File: src/rtl/bus_sequencer_pkg.sv
// Shared types for the master-bus sequencer: unit IDs, bus commands, FSM states and the move request.
package bus_sequencer_pkg;

    typedef logic [3:0]  unit_id_t;
    typedef logic [3:0]  bus_cmd_t;
    typedef logic [15:0] word_t;

    // ID 0 selects no unit on the bus.
    localparam unit_id_t UNIT_NONE = 4'h0;

    typedef enum logic [1:0] {
        IDLE,
        READ,
        WRITE
    } seq_state_t;

    typedef struct packed {
        unit_id_t src;
        unit_id_t dst;
        bus_cmd_t rcmd;
        bus_cmd_t wcmd;
    } bus_req_t;

endpackage

File: src/rtl/bus_sequencer_req_fifo.sv
// Synchronous request FIFO; one extra pointer bit tells full from empty after wrap.
// Push is dropped while full, even when a pop occurs in the same cycle.
module req_fifo
    import bus_sequencer_pkg::*;
#(
    parameter int DEPTH = 4
) (
    input  logic     clk,
    input  logic     rst,
    input  logic     push,
    input  bus_req_t push_req,
    input  logic     pop,
    output bus_req_t head,
    output logic     full,
    output logic     empty
);
    localparam int AW = $clog2(DEPTH);

    logic [AW:0] wr_ptr;
    logic [AW:0] rd_ptr;
    bus_req_t    mem [DEPTH];

    assign empty = (wr_ptr == rd_ptr);
    assign full  = (wr_ptr[AW] != rd_ptr[AW]) && (wr_ptr[AW-1:0] == rd_ptr[AW-1:0]);
    assign head  = mem[rd_ptr[AW-1:0]];

    always_ff @(posedge clk or posedge rst) begin
        if (rst) begin
            wr_ptr <= '0;
            rd_ptr <= '0;
        end else begin
            if (push && !full) begin
                wr_ptr <= wr_ptr + 1'b1;
            end
            if (pop && !empty) begin
                rd_ptr <= rd_ptr + 1'b1;
            end
        end
    end

    always_ff @(posedge clk) begin
        if (push && !full) begin
            mem[wr_ptr[AW-1:0]] <= push_req;
        end
    end

endmodule

File: src/rtl/bus_sequencer.sv
// Master-bus sequencer: each queued move reads a word from the source unit, then writes it to the destination.
// Optional READ timeout abort is compiled in with BUS_SEQUENCER_TIMEOUT_EN.
module bus_sequencer
    import bus_sequencer_pkg::*;
#(
    parameter int DATA_WIDTH     = 16,
    parameter int FIFO_DEPTH     = 4,
    parameter int TIMEOUT_CYCLES = 255
) (
    input  logic                  i_clk,
    input  logic                  i_reset,
    input  logic                  i_req_valid,
    output logic                  o_req_ready,
    input  logic [3:0]            i_req_src,
    input  logic [3:0]            i_req_dst,
    input  logic [3:0]            i_req_rcmd,
    input  logic [3:0]            i_req_wcmd,
    output logic [3:0]            o_read_id,
    output logic [3:0]            o_read_command,
    output logic [3:0]            o_write_id,
    output logic [3:0]            o_write_command,
    output logic [DATA_WIDTH-1:0] o_bus_data,
    output logic                  o_bus_valid,
    input  logic [DATA_WIDTH-1:0] i_bus_data,
    input  logic                  i_bus_valid,
    output logic                  o_done,
    output logic                  o_error,
    output logic                  o_busy
);
    if (DATA_WIDTH != $bits(word_t)) begin : g_bad_width
        $error("bus_sequencer: DATA_WIDTH must equal the bus word width");
    end
    if (FIFO_DEPTH < 2 || (FIFO_DEPTH & (FIFO_DEPTH - 1)) != 0) begin : g_bad_depth
        $error("bus_sequencer: FIFO_DEPTH must be a power of 2 and at least 2");
    end
    if (TIMEOUT_CYCLES < 1) begin : g_bad_timeout
        $error("bus_sequencer: TIMEOUT_CYCLES must be at least 1");
    end

    seq_state_t state;
    bus_req_t   new_req;
    bus_req_t   head;
    unit_id_t   req_dst;
    bus_cmd_t   req_wcmd;
    logic       full;
    logic       empty;
    logic       pop;

    assign new_req     = '{src: i_req_src, dst: i_req_dst, rcmd: i_req_rcmd, wcmd: i_req_wcmd};
    assign pop         = (state == IDLE) && !empty;
    assign o_req_ready = !full;
    assign o_busy      = !empty || (state != IDLE);

    req_fifo #(.DEPTH(FIFO_DEPTH)) u_req_fifo (
        .clk      (i_clk),
        .rst      (i_reset),
        .push     (i_req_valid),
        .push_req (new_req),
        .pop      (pop),
        .head     (head),
        .full     (full),
        .empty    (empty)
    );

`ifdef BUS_SEQUENCER_TIMEOUT_EN
    localparam int            TW       = $clog2(TIMEOUT_CYCLES + 1);
    localparam logic [TW-1:0] TMO_LAST = TW'(TIMEOUT_CYCLES - 1);
    logic [TW-1:0] tmo_cnt;
`else
    assign o_error = 1'b0;
`endif

    // Bus outputs are registered so each phase drives clean fields for its whole cycle.
    always_ff @(posedge i_clk or posedge i_reset) begin
        if (i_reset) begin
            state           <= IDLE;
            req_dst         <= UNIT_NONE;
            req_wcmd        <= '0;
            o_read_id       <= UNIT_NONE;
            o_read_command  <= '0;
            o_write_id      <= UNIT_NONE;
            o_write_command <= '0;
            o_bus_data      <= '0;
            o_bus_valid     <= 1'b0;
            o_done          <= 1'b0;
`ifdef BUS_SEQUENCER_TIMEOUT_EN
            o_error         <= 1'b0;
            tmo_cnt         <= '0;
`endif
        end else begin
            o_done <= 1'b0;
`ifdef BUS_SEQUENCER_TIMEOUT_EN
            o_error <= 1'b0;
`endif
            case (state)
                IDLE: begin
                    if (!empty) begin
                        state          <= READ;
                        req_dst        <= head.dst;
                        req_wcmd       <= head.wcmd;
                        o_read_id      <= head.src;
                        o_read_command <= head.rcmd;
`ifdef BUS_SEQUENCER_TIMEOUT_EN
                        tmo_cnt        <= '0;
`endif
                    end
                end
                READ: begin
                    // Returned data wins over a timeout landing in the same cycle.
                    if (i_bus_valid) begin
                        state           <= WRITE;
                        o_read_id       <= UNIT_NONE;
                        o_read_command  <= '0;
                        o_write_id      <= req_dst;
                        o_write_command <= req_wcmd;
                        o_bus_data      <= i_bus_data;
                        o_bus_valid     <= (req_dst != UNIT_NONE);
                        o_done          <= 1'b1;
                    end
`ifdef BUS_SEQUENCER_TIMEOUT_EN
                    else if (tmo_cnt == TMO_LAST) begin
                        state          <= IDLE;
                        o_read_id      <= UNIT_NONE;
                        o_read_command <= '0;
                        o_error        <= 1'b1;
                    end else begin
                        tmo_cnt <= tmo_cnt + 1'b1;
                    end
`endif
                end
                WRITE: begin
                    state           <= IDLE;
                    o_write_id      <= UNIT_NONE;
                    o_write_command <= '0;
                    o_bus_data      <= '0;
                    o_bus_valid     <= 1'b0;
                end
                default: begin
                    state <= IDLE;
                end
            endcase
        end
    end

endmodule

File: config.mk
export PLATFORM = ihp-sg13g2
export DESIGN_NAME = bus_sequencer
export DESIGN_NICKNAME = d
export VERILOG_FILES = /design/src/rtl/bus_sequencer_pkg.sv /design/src/rtl/bus_sequencer_req_fifo.sv /design/src/rtl/bus_sequencer.sv
export SDC_FILE = /design/constraint.sdc
export NUM_CORES = 1
export LEC_CHECK = 0
export ABC_AREA = 1
export BUFFER_PORTS_ARGS = -buffer_cell sg13g2_buf_4
export CAP_MARGIN = 10
export CORE_ASPECT_RATIO = 1.75
export CORE_MARGIN = 24
export CORE_UTILIZATION = 35
export DETAILED_ROUTE_END_ITERATION = 10
export GPL_ROUTABILITY_DRIVEN = 0
export PLACE_DENSITY = 0.59
export SLEW_MARGIN = 20
export SYNTH_ARGS = -nofsm -noshare
export SYNTH_HDL_FRONTEND = slang
export SYNTH_SLANG_ARGS = --single-unit
File: constraint.sdc
create_clock -name i_clk -period 1.3 [get_ports i_clk]
set_input_delay 0 -clock i_clk [delete_from_list [all_inputs] [get_ports i_clk]]
set_output_delay 0 -clock i_clk [all_outputs]
set_load 0.05 [all_outputs]
Word level (Yosys, flattened, before mapping)

Memories as Yosys holds them, arrays and structs flattened.
Index checks and enable logic that the tools add are counted.
W data, S select, Z words.

Memories kept: 1
Register bits after elaboration: 50
RAM bits: 64
Output and inout port bits: 37
Logic and storage cells: 59
Input port bits: 36

Equal/unequal tests: 7
Muxes and demuxes: 20
Reduce and logical (&&, ||, !) cells: 16
$add $sub $neg: 2
Bitwise gates (word level): 1

Memory list:

| memory         | words | width | rd ports | clocked after memory_dff | write ports | line                         | text |
|---|---|---|---|---|---|---|---|
| u_req_fifo.mem | 4     | 16    | 1        | 0                        | 1           | bus_sequencer_req_fifo.sv:21 | `bus_req_t mem [DEPTH];` |

Operators by type and width:

| cell                  | number |
|---|---|
| $pmux W16 S2          | 1 |
| $pmux W4 S2           | 4 |
| $mux W4               | 5 |
| $mux W16              | 1 |
| $add A3 B1 Y3 const B | 2 |
| $reduce_and A2 Y1     | 3 |
| $reduce_bool A2 Y1    | 3 |
| $mux W1               | 5 |
| $logic_and A1 B1 Y1   | 4 |
| $mux W2               | 2 |
| $ne A2 B2 Y1 const B  | 2 |
| $pmux W2 S2           | 1 |
| $reduce_bool A4 Y1    | 1 |
| $eq A3 B3 Y1          | 1 |
| $reduce_and A3 Y1     | 1 |
| $eq A2 B1 Y1 const B  | 1 |
| $eq A2 B2 Y1          | 1 |
| $eq A2 B2 Y1 const B  | 1 |
| $logic_not A1 Y1      | 2 |
| $logic_not A2 Y1      | 1 |
| $pmux W1 S2           | 1 |
| $logic_or A1 B1 Y1    | 1 |
| $ne A1 B1 Y1          | 1 |
| $not A1 Y1            | 1 |

Depth between registers and ports, before layout

Gate-level depths: netlist of run 1.

Depth after elaboration: 6
Depth in mapped cells: 9
Gate-level depth less buffers: 6

Cells and area by module

Synthesis of run 1 repeated with hierarchy kept, for this count alone.

Cells, all modules: 604
Area, all modules: 10343.3 µm²

Modules (own cells, without submodules):

| module        | seq. area each (µm²) | cells an instance | area an instance (µm²) | times used |
|---|---|---|---|---|
| req_fifo      | 3429.2               | 406               | 6723.6                 | 1 |
| bus_sequencer | 2155.5               | 198               | 3619.7                 | 1 |

Worst setup path before layout of run 1

No wires, ideal clock.

Path type: register to register
Start: register u_req_fifo.rd_ptr[1]
End: memory u_req_fifo.mem[0][0] (netlist name)
Clock period less this slack: 0.977 ns
Arrival time: 0.857 ns
Stages on the path, launching flop included: 8
Data required time: 1.179 ns
Path buffers: 3
Library setup time: 0.121 ns
Path slack: 0.323 ns
Path through: dfrbpq_1 -> buf_8 -> xnor2_1 -> nand3_1 -> buf_8 -> buf_2 -> nand4_1 -> nand2_2

Word-level cells in the longest chain between the ends: 6

RTL lines:

| item                          | line                         | text |
|---|---|---|
| from (decl)                   | bus_sequencer_req_fifo.sv:20 | `logic [AW:0] rd_ptr;` |
| from (signal assigned)        | bus_sequencer_req_fifo.sv:36 | `rd_ptr <= rd_ptr + 1'b1;` |
| $eq A2 B2 Y1                  | bus_sequencer_req_fifo.sv:24 | `assign full = (wr_ptr[AW] != rd_ptr[AW]) && (wr_ptr[AW-1:0] == rd_ptr[AW-1:0]);` |
| $logic_and A1 B1 Y1           | bus_sequencer_req_fifo.sv:24 |  |
| $logic_not A1 Y1              | n/a                          |  |
| via o_req_ready               | bus_sequencer.sv:13          | `output logic o_req_ready,` |
| $logic_and A1 B1 Y1           | bus_sequencer_req_fifo.sv:42 | `if (push && !full) begin` |
| $mux W1                       | bus_sequencer_req_fifo.sv:42 |  |
| $mux W1 (not written as such) | bus_sequencer_req_fifo.sv:43 | `mem[wr_ptr[AW-1:0]] <= push_req;` |
| to (decl)                     | bus_sequencer_req_fifo.sv:21 |  |

The timed path passes the listed nets, and every way through them passes these cells.

Worst setup path in the final report of run 1

Start: register u_req_fifo.wr_ptr[2]
End: output port o_req_ready

Word-level cells in the longest chain between the ends: 3

RTL lines:

| item                   | line                         | text |
|---|---|---|
| from (decl)            | bus_sequencer_req_fifo.sv:19 | `logic [AW:0] wr_ptr;` |
| from (signal assigned) | bus_sequencer_req_fifo.sv:33 | `wr_ptr <= wr_ptr + 1'b1;` |
| $ne A1 B1 Y1           | bus_sequencer_req_fifo.sv:24 |  |
| $logic_and A1 B1 Y1    | bus_sequencer_req_fifo.sv:24 |  |
| $logic_not A1 Y1       | bus_sequencer.sv:51          | `assign o_req_ready = !full;` |
| to (decl)              | bus_sequencer.sv:13          |  |

No other way between the ends.

==> results of run 1 <==
-- stage by stage --
| stage | TNS [ns] | hold slack [ns] |
|---|---|---|
| floorplan | 0 | 0.08170 |
| global placement | 0 | 0.1657 |
| CTS | 0 | 0.1645 |
| finish | 0 | 0.1858 |
| global route | -0.06031 | 0.1765 |
| detailed placement | 0 | 0.1669 |
-- repair_timing --
item | in CTS | in global routing
setup buffers | 1 | 1
hold endpoints to repair | 89 | 0
setup endpoints to repair | 1 | 4
gates resized for setup | 2 | 5
hold buffers | 35 | 0
pin swaps | 1 | 1
-- worst min-delay path by stage --
stage / endpoint / cells past startpoint
3_3_place_gp: o_done / 2
2_1_floorplan: state[0] / 1
3_5_place_dp: o_done / 2
5_1_grt: o_done / 3
6_report: state[0] / 3
4_1_cts: state[0] / 3
-- power groups by stage --
| stage | Clock, mW | Sequential, mW | Combinational (mW) |
|---|---|---|---|
| floorplan | 0 | 8.09 | 3.55 |
| global placement | 0 | 7.56 | 5.28 |
| detailed placement | 0 | 7.59 | 5.37 |
| CTS | 5.16 | 7.57 | 5.49 |
| global route | 5.36 | 7.68 | 6.05 |
| finish | 5.11 | 7.56 | 5.47 |
-- critical path, cell delays in order, from the launching register on --
cell	delay, ns
dfrbpq_1	0.23
xor2_1	0.13
nand3_1	0.14
buf_4	0.14
buf_2	0.11
buf_4	0.12
-- per-layer routing --
| metal | track usage, % | vias up | share of wire [%] |
|---|---|---|---|
| Metal1 | - | 2584 | - |
| Metal2 | 16.27 | 2285 | 56 |
| Metal3 | 9.149 | 64 | 41 |
| Metal4 | 0.1618 | 0 | 2.8 |
| Metal5 | 0 | - | 0 |
-- final cells by class --
type	count	area [um2]
Tie cell	65	471.7
Multi-Input combinational cell	412	3808
Clock inverter	14	76.20
Fill cell	1694	15020
Timing Repair Buffer	192	2317
Clock buffer	49	1504
Sequential cell	114	5587
Inverter	40	228.6
-- cells by family (layout without fill, tap and decap cells) --
group                  after synthesis  after routing  share of synthesized area (%)
buffers and inverters               88            295                          9.842
XOR/XNOR                             9              9                          1.252
AO/OA/AOI/OAI                       53             53                          4.744
other                                2             65                         0.1391
AND/OR/NAND/NOR                    350            350                          30.50
flip-flops                         114            114                          53.52
-- synth_stat cells (all sizes together) --
master / n
nand3: 31
inv: 40
nand4: 64
nor2: 15
nand2: 225
nor2b: 4
nand2b: 9
xnor2: 6
buf: 48
a22oi: 8
tiehi: 1
o21ai: 45
tielo: 1
nor3: 2
dfrbpq: 114
xor2: 3
-- registers in the layout (all words and copies together) (netlist names) --
name and count:
o_bus_valid 1, o_write_id 4, o_bus_data 16, state 2
req_wcmd 4, u_req_fifo.wr_ptr 3, o_write_command 4, u_req_fifo.rd_ptr 3
u_req_fifo.mem 64, req_dst 4, o_read_id 4, o_read_command 4
o_done 1
==> flow_metrics.py, run 1 <==
metrics = {
    "clocking": {
        "htreeDepth": 5,
        "clockRootBuffer": "buf_8",
        "cts_tree": "built",
        "cts.reportedPaths.clkPinSlew_ns": 0.02,
        "clkSinkCount": 114,
        "clockBufferDepth": 3,
        "cts_buffers": 49,
        "clk-insertion-delay-late_ns": 0.36,
    },
    "power_and_ir_drop": {
        "finalPower_mw": 18.15,
        "power.switching_mw": 5.448,
        "p_seq_share_pct": 41.7,
        "power_frac_clock_pct": 28.2,
        "p_comb_share_pct": 30.2,
        "netSwitchingFraction_pct": 30.02,
        "p_per_area_nw_per_um2": 1297,
        "irDropWorstVdd_v": 0.02277,
        "p_leak_nw": 1046,
        "p_int_mw": 12.70,
    },
    "setup_path": {
        "critPathKind": "reg -> out",
        "cp_data_arrival_time_ns": 1.24,
        "start_kind": "register",
        "end_kind": "output pin",
        "crit_end": "o_req_ready",
        "r2r-start": "u_req_fifo.wr_ptr[2]",
        "worstPathMaxFanout": 7,
        "crit_required_ns": 1.30,
        "rrSetupSlack_ns": 0.10,
        "r2r-end": "u_req_fifo.mem[1][1]",
        "critPathLaunch": "u_req_fifo.wr_ptr[2]",
        "reg2reg_depth": 7,
    },
    "detailed_routing": {
        "wl_per_cell_um": 24.94,
        "drtPass1Iterations": 4,
        "wl_metal4_um": 620,
        "wirelength_mm": 22.10,
        "routed_via_density": 5.568,
        "drt_iter0_drc": 214,
        "wirelength_metal2_mm": 12.33,
        "drc": 0,
        "dr_total_vias": 4933,
        "wl_metal3_mm": 9.141,
        "ant_nets": 0,
    },
    "placed_design": {
        "placed_area_um2": 11810,
        "dp.cells": 786,
        "pre_cts_ws_ns": 0.07801,
        "dp_hpwl_mm": 16.84,
        "numPortBuffers": 71,
    },
    "yosys": {
        "syn-cell-area_um2": 10430,
        "synthCells": 616,
        "syn_avg_cell_area_um2": 16.94,
        "synthDistinctLibCells": 25,
        "ys_warn_count": 1,
        "ys_seq_area_share_pct": 53.52,
        "synth-seq-cells": 114,
        "yosysTopAreaCell": "dfrbpq_1",
        "synth_top_area_share_pct": 53.52,
        "synth.area.top_cells": "dfrbpq_1 54%, nand2_1 9.7%, nand2_2 9.0%",
    },
    "grt": {
        "grt_max_degree": 17,
        "grt_use_total_pct": 6.212,
        "grt_pass1_vias": 5139,
        "grt_pass1_wl_mm": 34.52,
        "grt_antenna_before_repair": 0,
        "grt-ovfl-total": 0,
    },
    "finish": {
        "area_growth_pct": 34.10,
        "antenna_cells": 0,
        "layout_common_cells": "139 x nand2_1, 113 x dfrbpq_1, 86 x nand2_2",
        "utilization_pct": 48.23,
        "final_area_um2": 13990,
        "drive_above_1_share_pct": 27.09,
        "num-nets-final": 910,
        "final_common_cell": "nand2_1",
        "final_cells": 886,
    },
    "sta": {
        "finalSetupViolations": 0,
        "slew_headroom_pct": 91.12,
        "fin_crit_ns": 1.240,
        "period_share_pct": 95.35,
        "final-hold-violation-count": 0,
        "worst_pin_slew_ns": 0.2226,
        "fanout_violations": 1,
        "setup_slack_ns": 0.06045,
        "fmax_mhz": 806.7,
        "clock_skew_ns": 0.004489,
        "slew_violations": 0,
    },
    "floorplan": {
        "design.core.area_um2": 29010,
        "dieWidth_um": 178.5,
        "row_count": 59,
        "tap_cells": 0,
        "io-pin-count": 73,
        "initial_core_util_pct": 35.97,
        "die_height_um": 276.4,
        "dieArea_um2": 49350,
    },
    "flow_run": {
        "max-cap-violations": 0,
    },
    "status": {
        "outcome": "finished, violations left",
        "violations": "fanout limit",
    },
    "worst_hold_path": {
        "hold_path_startpoint": "i_bus_valid",
        "hold_class": "in -> reg",
    },
}
Power figures use the tool's default switching activity.
==> inputs of run 2 (changes only) <==
--- a/config.mk
+++ b/config.mk
@@ -7,5 +7,5 @@
 export LEC_CHECK = 0
 export ABC_AREA = 1
-export BUFFER_PORTS_ARGS = -buffer_cell sg13g2_buf_4
+export BUFFER_PORTS_ARGS = -buffer_cell sg13g2_buf_2
 export CAP_MARGIN = 10
 export CORE_ASPECT_RATIO = 1.75
==> constraint.sdc (replaced) <==
create_clock -name i_clk -period 1.3 [get_ports i_clk]
set_input_delay 0.195 -clock i_clk [delete_from_list [all_inputs] [get_ports i_clk]]
set_output_delay 0.195 -clock i_clk [all_outputs]
set_load 0.05 [all_outputs]
==> run 2 against run 1 <==
Net effect: the flow still finishes with violations (fanout limit); cell count decreased by 1.8%; hold slack got worse by 0.16 ns; via count decreased by 5.3%; sequential power decreased by 0.5%; first-iteration DRC count increased by 22%; utilization decreased by 2.1 points; clock power about the same; sequential share of layout area increased by 1.9 points; total power decreased by 1.7%; critical path type unchanged; critical endpoint is now o_busy.
==> flow_metrics.py, run 2 (synthesized netlist as in run 1, its figures left out) <==
metrics = {
    "status": {
        "outcome": "finished, violations left",
        "violations": "fanout limit",
    },
    "sta": {
        "fin_crit_ns": 1.265,
        "final-hold-violation-count": 0,
        "slew_violations": 0,
        "whs_ns": 0.02590,
        "fmax_mhz": 790.6,
        "clock_skew_ns": 0.01377,
        "slew_headroom_pct": 90.41,
        "period_share_pct": 97.30,
        "rsz0062_at_grt": "yes",
        "fin_tns_setup_ns": 0,
        "finalSetupViolations": 0,
        "worst_pin_slew_ns": 0.2404,
        "fanout_violations": 1,
    },
    "setup_path": {
        "end_kind": "output pin",
        "critPathKind": "reg -> out",
        "cp_data_arrival_time_ns": 1.07,
        "start_kind": "register",
        "rrSetupSlack_ns": 0.12,
        "crit_required_ns": 1.11,
        "worstPathMaxFanout": 4,
    },
    "finish": {
        "antenna_cells": 0,
        "final_area_um2": 13390,
        "drive_above_1_share_pct": 27.01,
        "final_cells": 870,
        "fill_cells": 1744,
        "layout_common_cells": "139 x nand2_1, 108 x dfrbpq_1, 86 x nand2_2",
        "final_common_cell": "nand2_1",
        "area_growth_pct": 28.31,
        "num-nets-final": 894,
        "largest_reg_flops": 64,
    },
    "detailed_routing": {
        "wirelength_mm": 21.16,
        "dr_total_vias": 4671,
        "routed_via_density": 5.369,
        "drt_iter0_drc": 262,
        "drc": 0,
        "wl_per_cell_um": 24.32,
        "ant_nets": 0,
        "drtPass1Iterations": 4,
    },
    "grt": {
        "grtUsagemetal2_pct": 15.91,
        "grt-ovfl-total": 0,
        "use_metal4_pct": 0.05395,
        "grtUsagemetal3_pct": 8.657,
        "grt_pass1_vias": 4828,
        "grt_max_degree": 17,
        "top_usage_layer": "Metal2",
        "grt_use_total_pct": 5.972,
        "grt_pass1_wl_mm": 32.82,
        "grt_antenna_before_repair": 0,
    },
    "clocking": {
        "clkSinkCount": 114,
        "clk-insertion-delay-late_ns": 0.37,
        "clockBufferDepth": 3,
        "htreeDepth": 5,
        "clockRootBuffer": "buf_8",
        "cts.reportedPaths.clkPinSlew_ns": 0.02,
        "cts_buffers": 49,
        "cts_tree": "built",
    },
    "floorplan": {
        "dieArea_um2": 49350,
        "tap_cells": 0,
        "initial_core_util_pct": 35.97,
        "io-pin-count": 73,
        "dieWidth_um": 178.5,
        "design.core.area_um2": 29010,
        "row_count": 59,
        "die_height_um": 276.4,
    },
    "power_and_ir_drop": {
        "power.switching_mw": 5.311,
        "p_seq_share_pct": 42.1,
        "p_per_area_nw_per_um2": 1333,
        "p_int_mw": 12.53,
        "irDropWorstVdd_v": 0.02474,
        "p_leak_nw": 1065,
        "power_frac_clock_pct": 28.5,
        "finalPower_mw": 17.84,
        "netSwitchingFraction_pct": 29.77,
        "p_comb_share_pct": 29.4,
    },
    "placed_design": {
        "dp_hpwl_mm": 16.21,
        "numPortBuffers": 71,
        "placed_area_um2": 11390,
        "dp.cells": 782,
    },
    "worst_hold_path": {
        "hold_class": "in -> reg",
    },
    "flow_run": {
        "max-cap-violations": 0,
    },
}
run 2: metrics by stage:
| step | util [%] | setup slack (ns) |
|---|---|---|
| 2_1_floorplan | - | 0.02258 |
| 3_3_place_gp | 39.26 | 0.09744 |
| 3_5_place_dp | 39.26 | 0.04058 |
| 4_1_cts | 45.74 | -0.01369 |
| 5_1_grt | 46.15 | -0.09662 |
| 6_report | 46.15 | 0.03515 |
run 2: cell type report:
class	instances	area (um2)	share of cell area, %
flip-flops and latches	114	5596	41.79
multi-input cells	412	3812	28.47
repair buffers	176	1700	12.70
clock buffers	49	1504	11.23
tie cells	65	471.7	3.524
inverters	40	228.6	1.708
clock inverters	14	76.20	0.5692
run 2: per-layer routing:
| layer | wire length (um) | part of all wire, % |
|---|---|---|
| Metal2 | 11810 | 56 |
| Metal5 | 0 | 0 |
| Metal3 | 8714 | 41 |
| Metal4 | 635 | 3.0 |
run 2: path summary, 6_finish.rpt:
path | from | depth (start not counted) | to
min in group asynchronous | i_reset | 2 | o_bus_data[0]
min reg2reg | u_req_fifo.mem[0][14] | 2 | u_req_fifo.mem[0][14]
min | i_bus_data[13] | 3 | o_bus_data[13]
max in group asynchronous | i_reset | 4 | req_dst[2]
max | u_req_fifo.wr_ptr[2] | 4 | o_busy
max reg2reg | u_req_fifo.wr_ptr[2] | 7 | u_req_fifo.mem[3][7]
run 2: worst max-delay path, stage by stage (launching register included):
cell      delay (ns)
dfrbpq_2        0.21
xnor2_1         0.10
nand3_1         0.15
nand2b_1        0.15
buf_8           0.11
run 2: power by group through the flow:
stage                     clock network, mW  logic, mW  registers (mW)
after floorplan                           0       3.55            8.09
after global placement                    0       5.03            7.54
after detailed placement                  0       5.06            7.57
after CTS                              5.14       5.24            7.53
after global routing                   5.34       5.85            7.64
final                                  5.08       5.25            7.52
run 2: repair_timing:
action                                 4_1_cts  5_1_grt
endpoints found under the hold margin       15        7
pin swaps                                    3        1
setup endpoints to repair                    2       13
resized for setup                           10        5
hold buffers                                14        4
setup buffers                                5        2
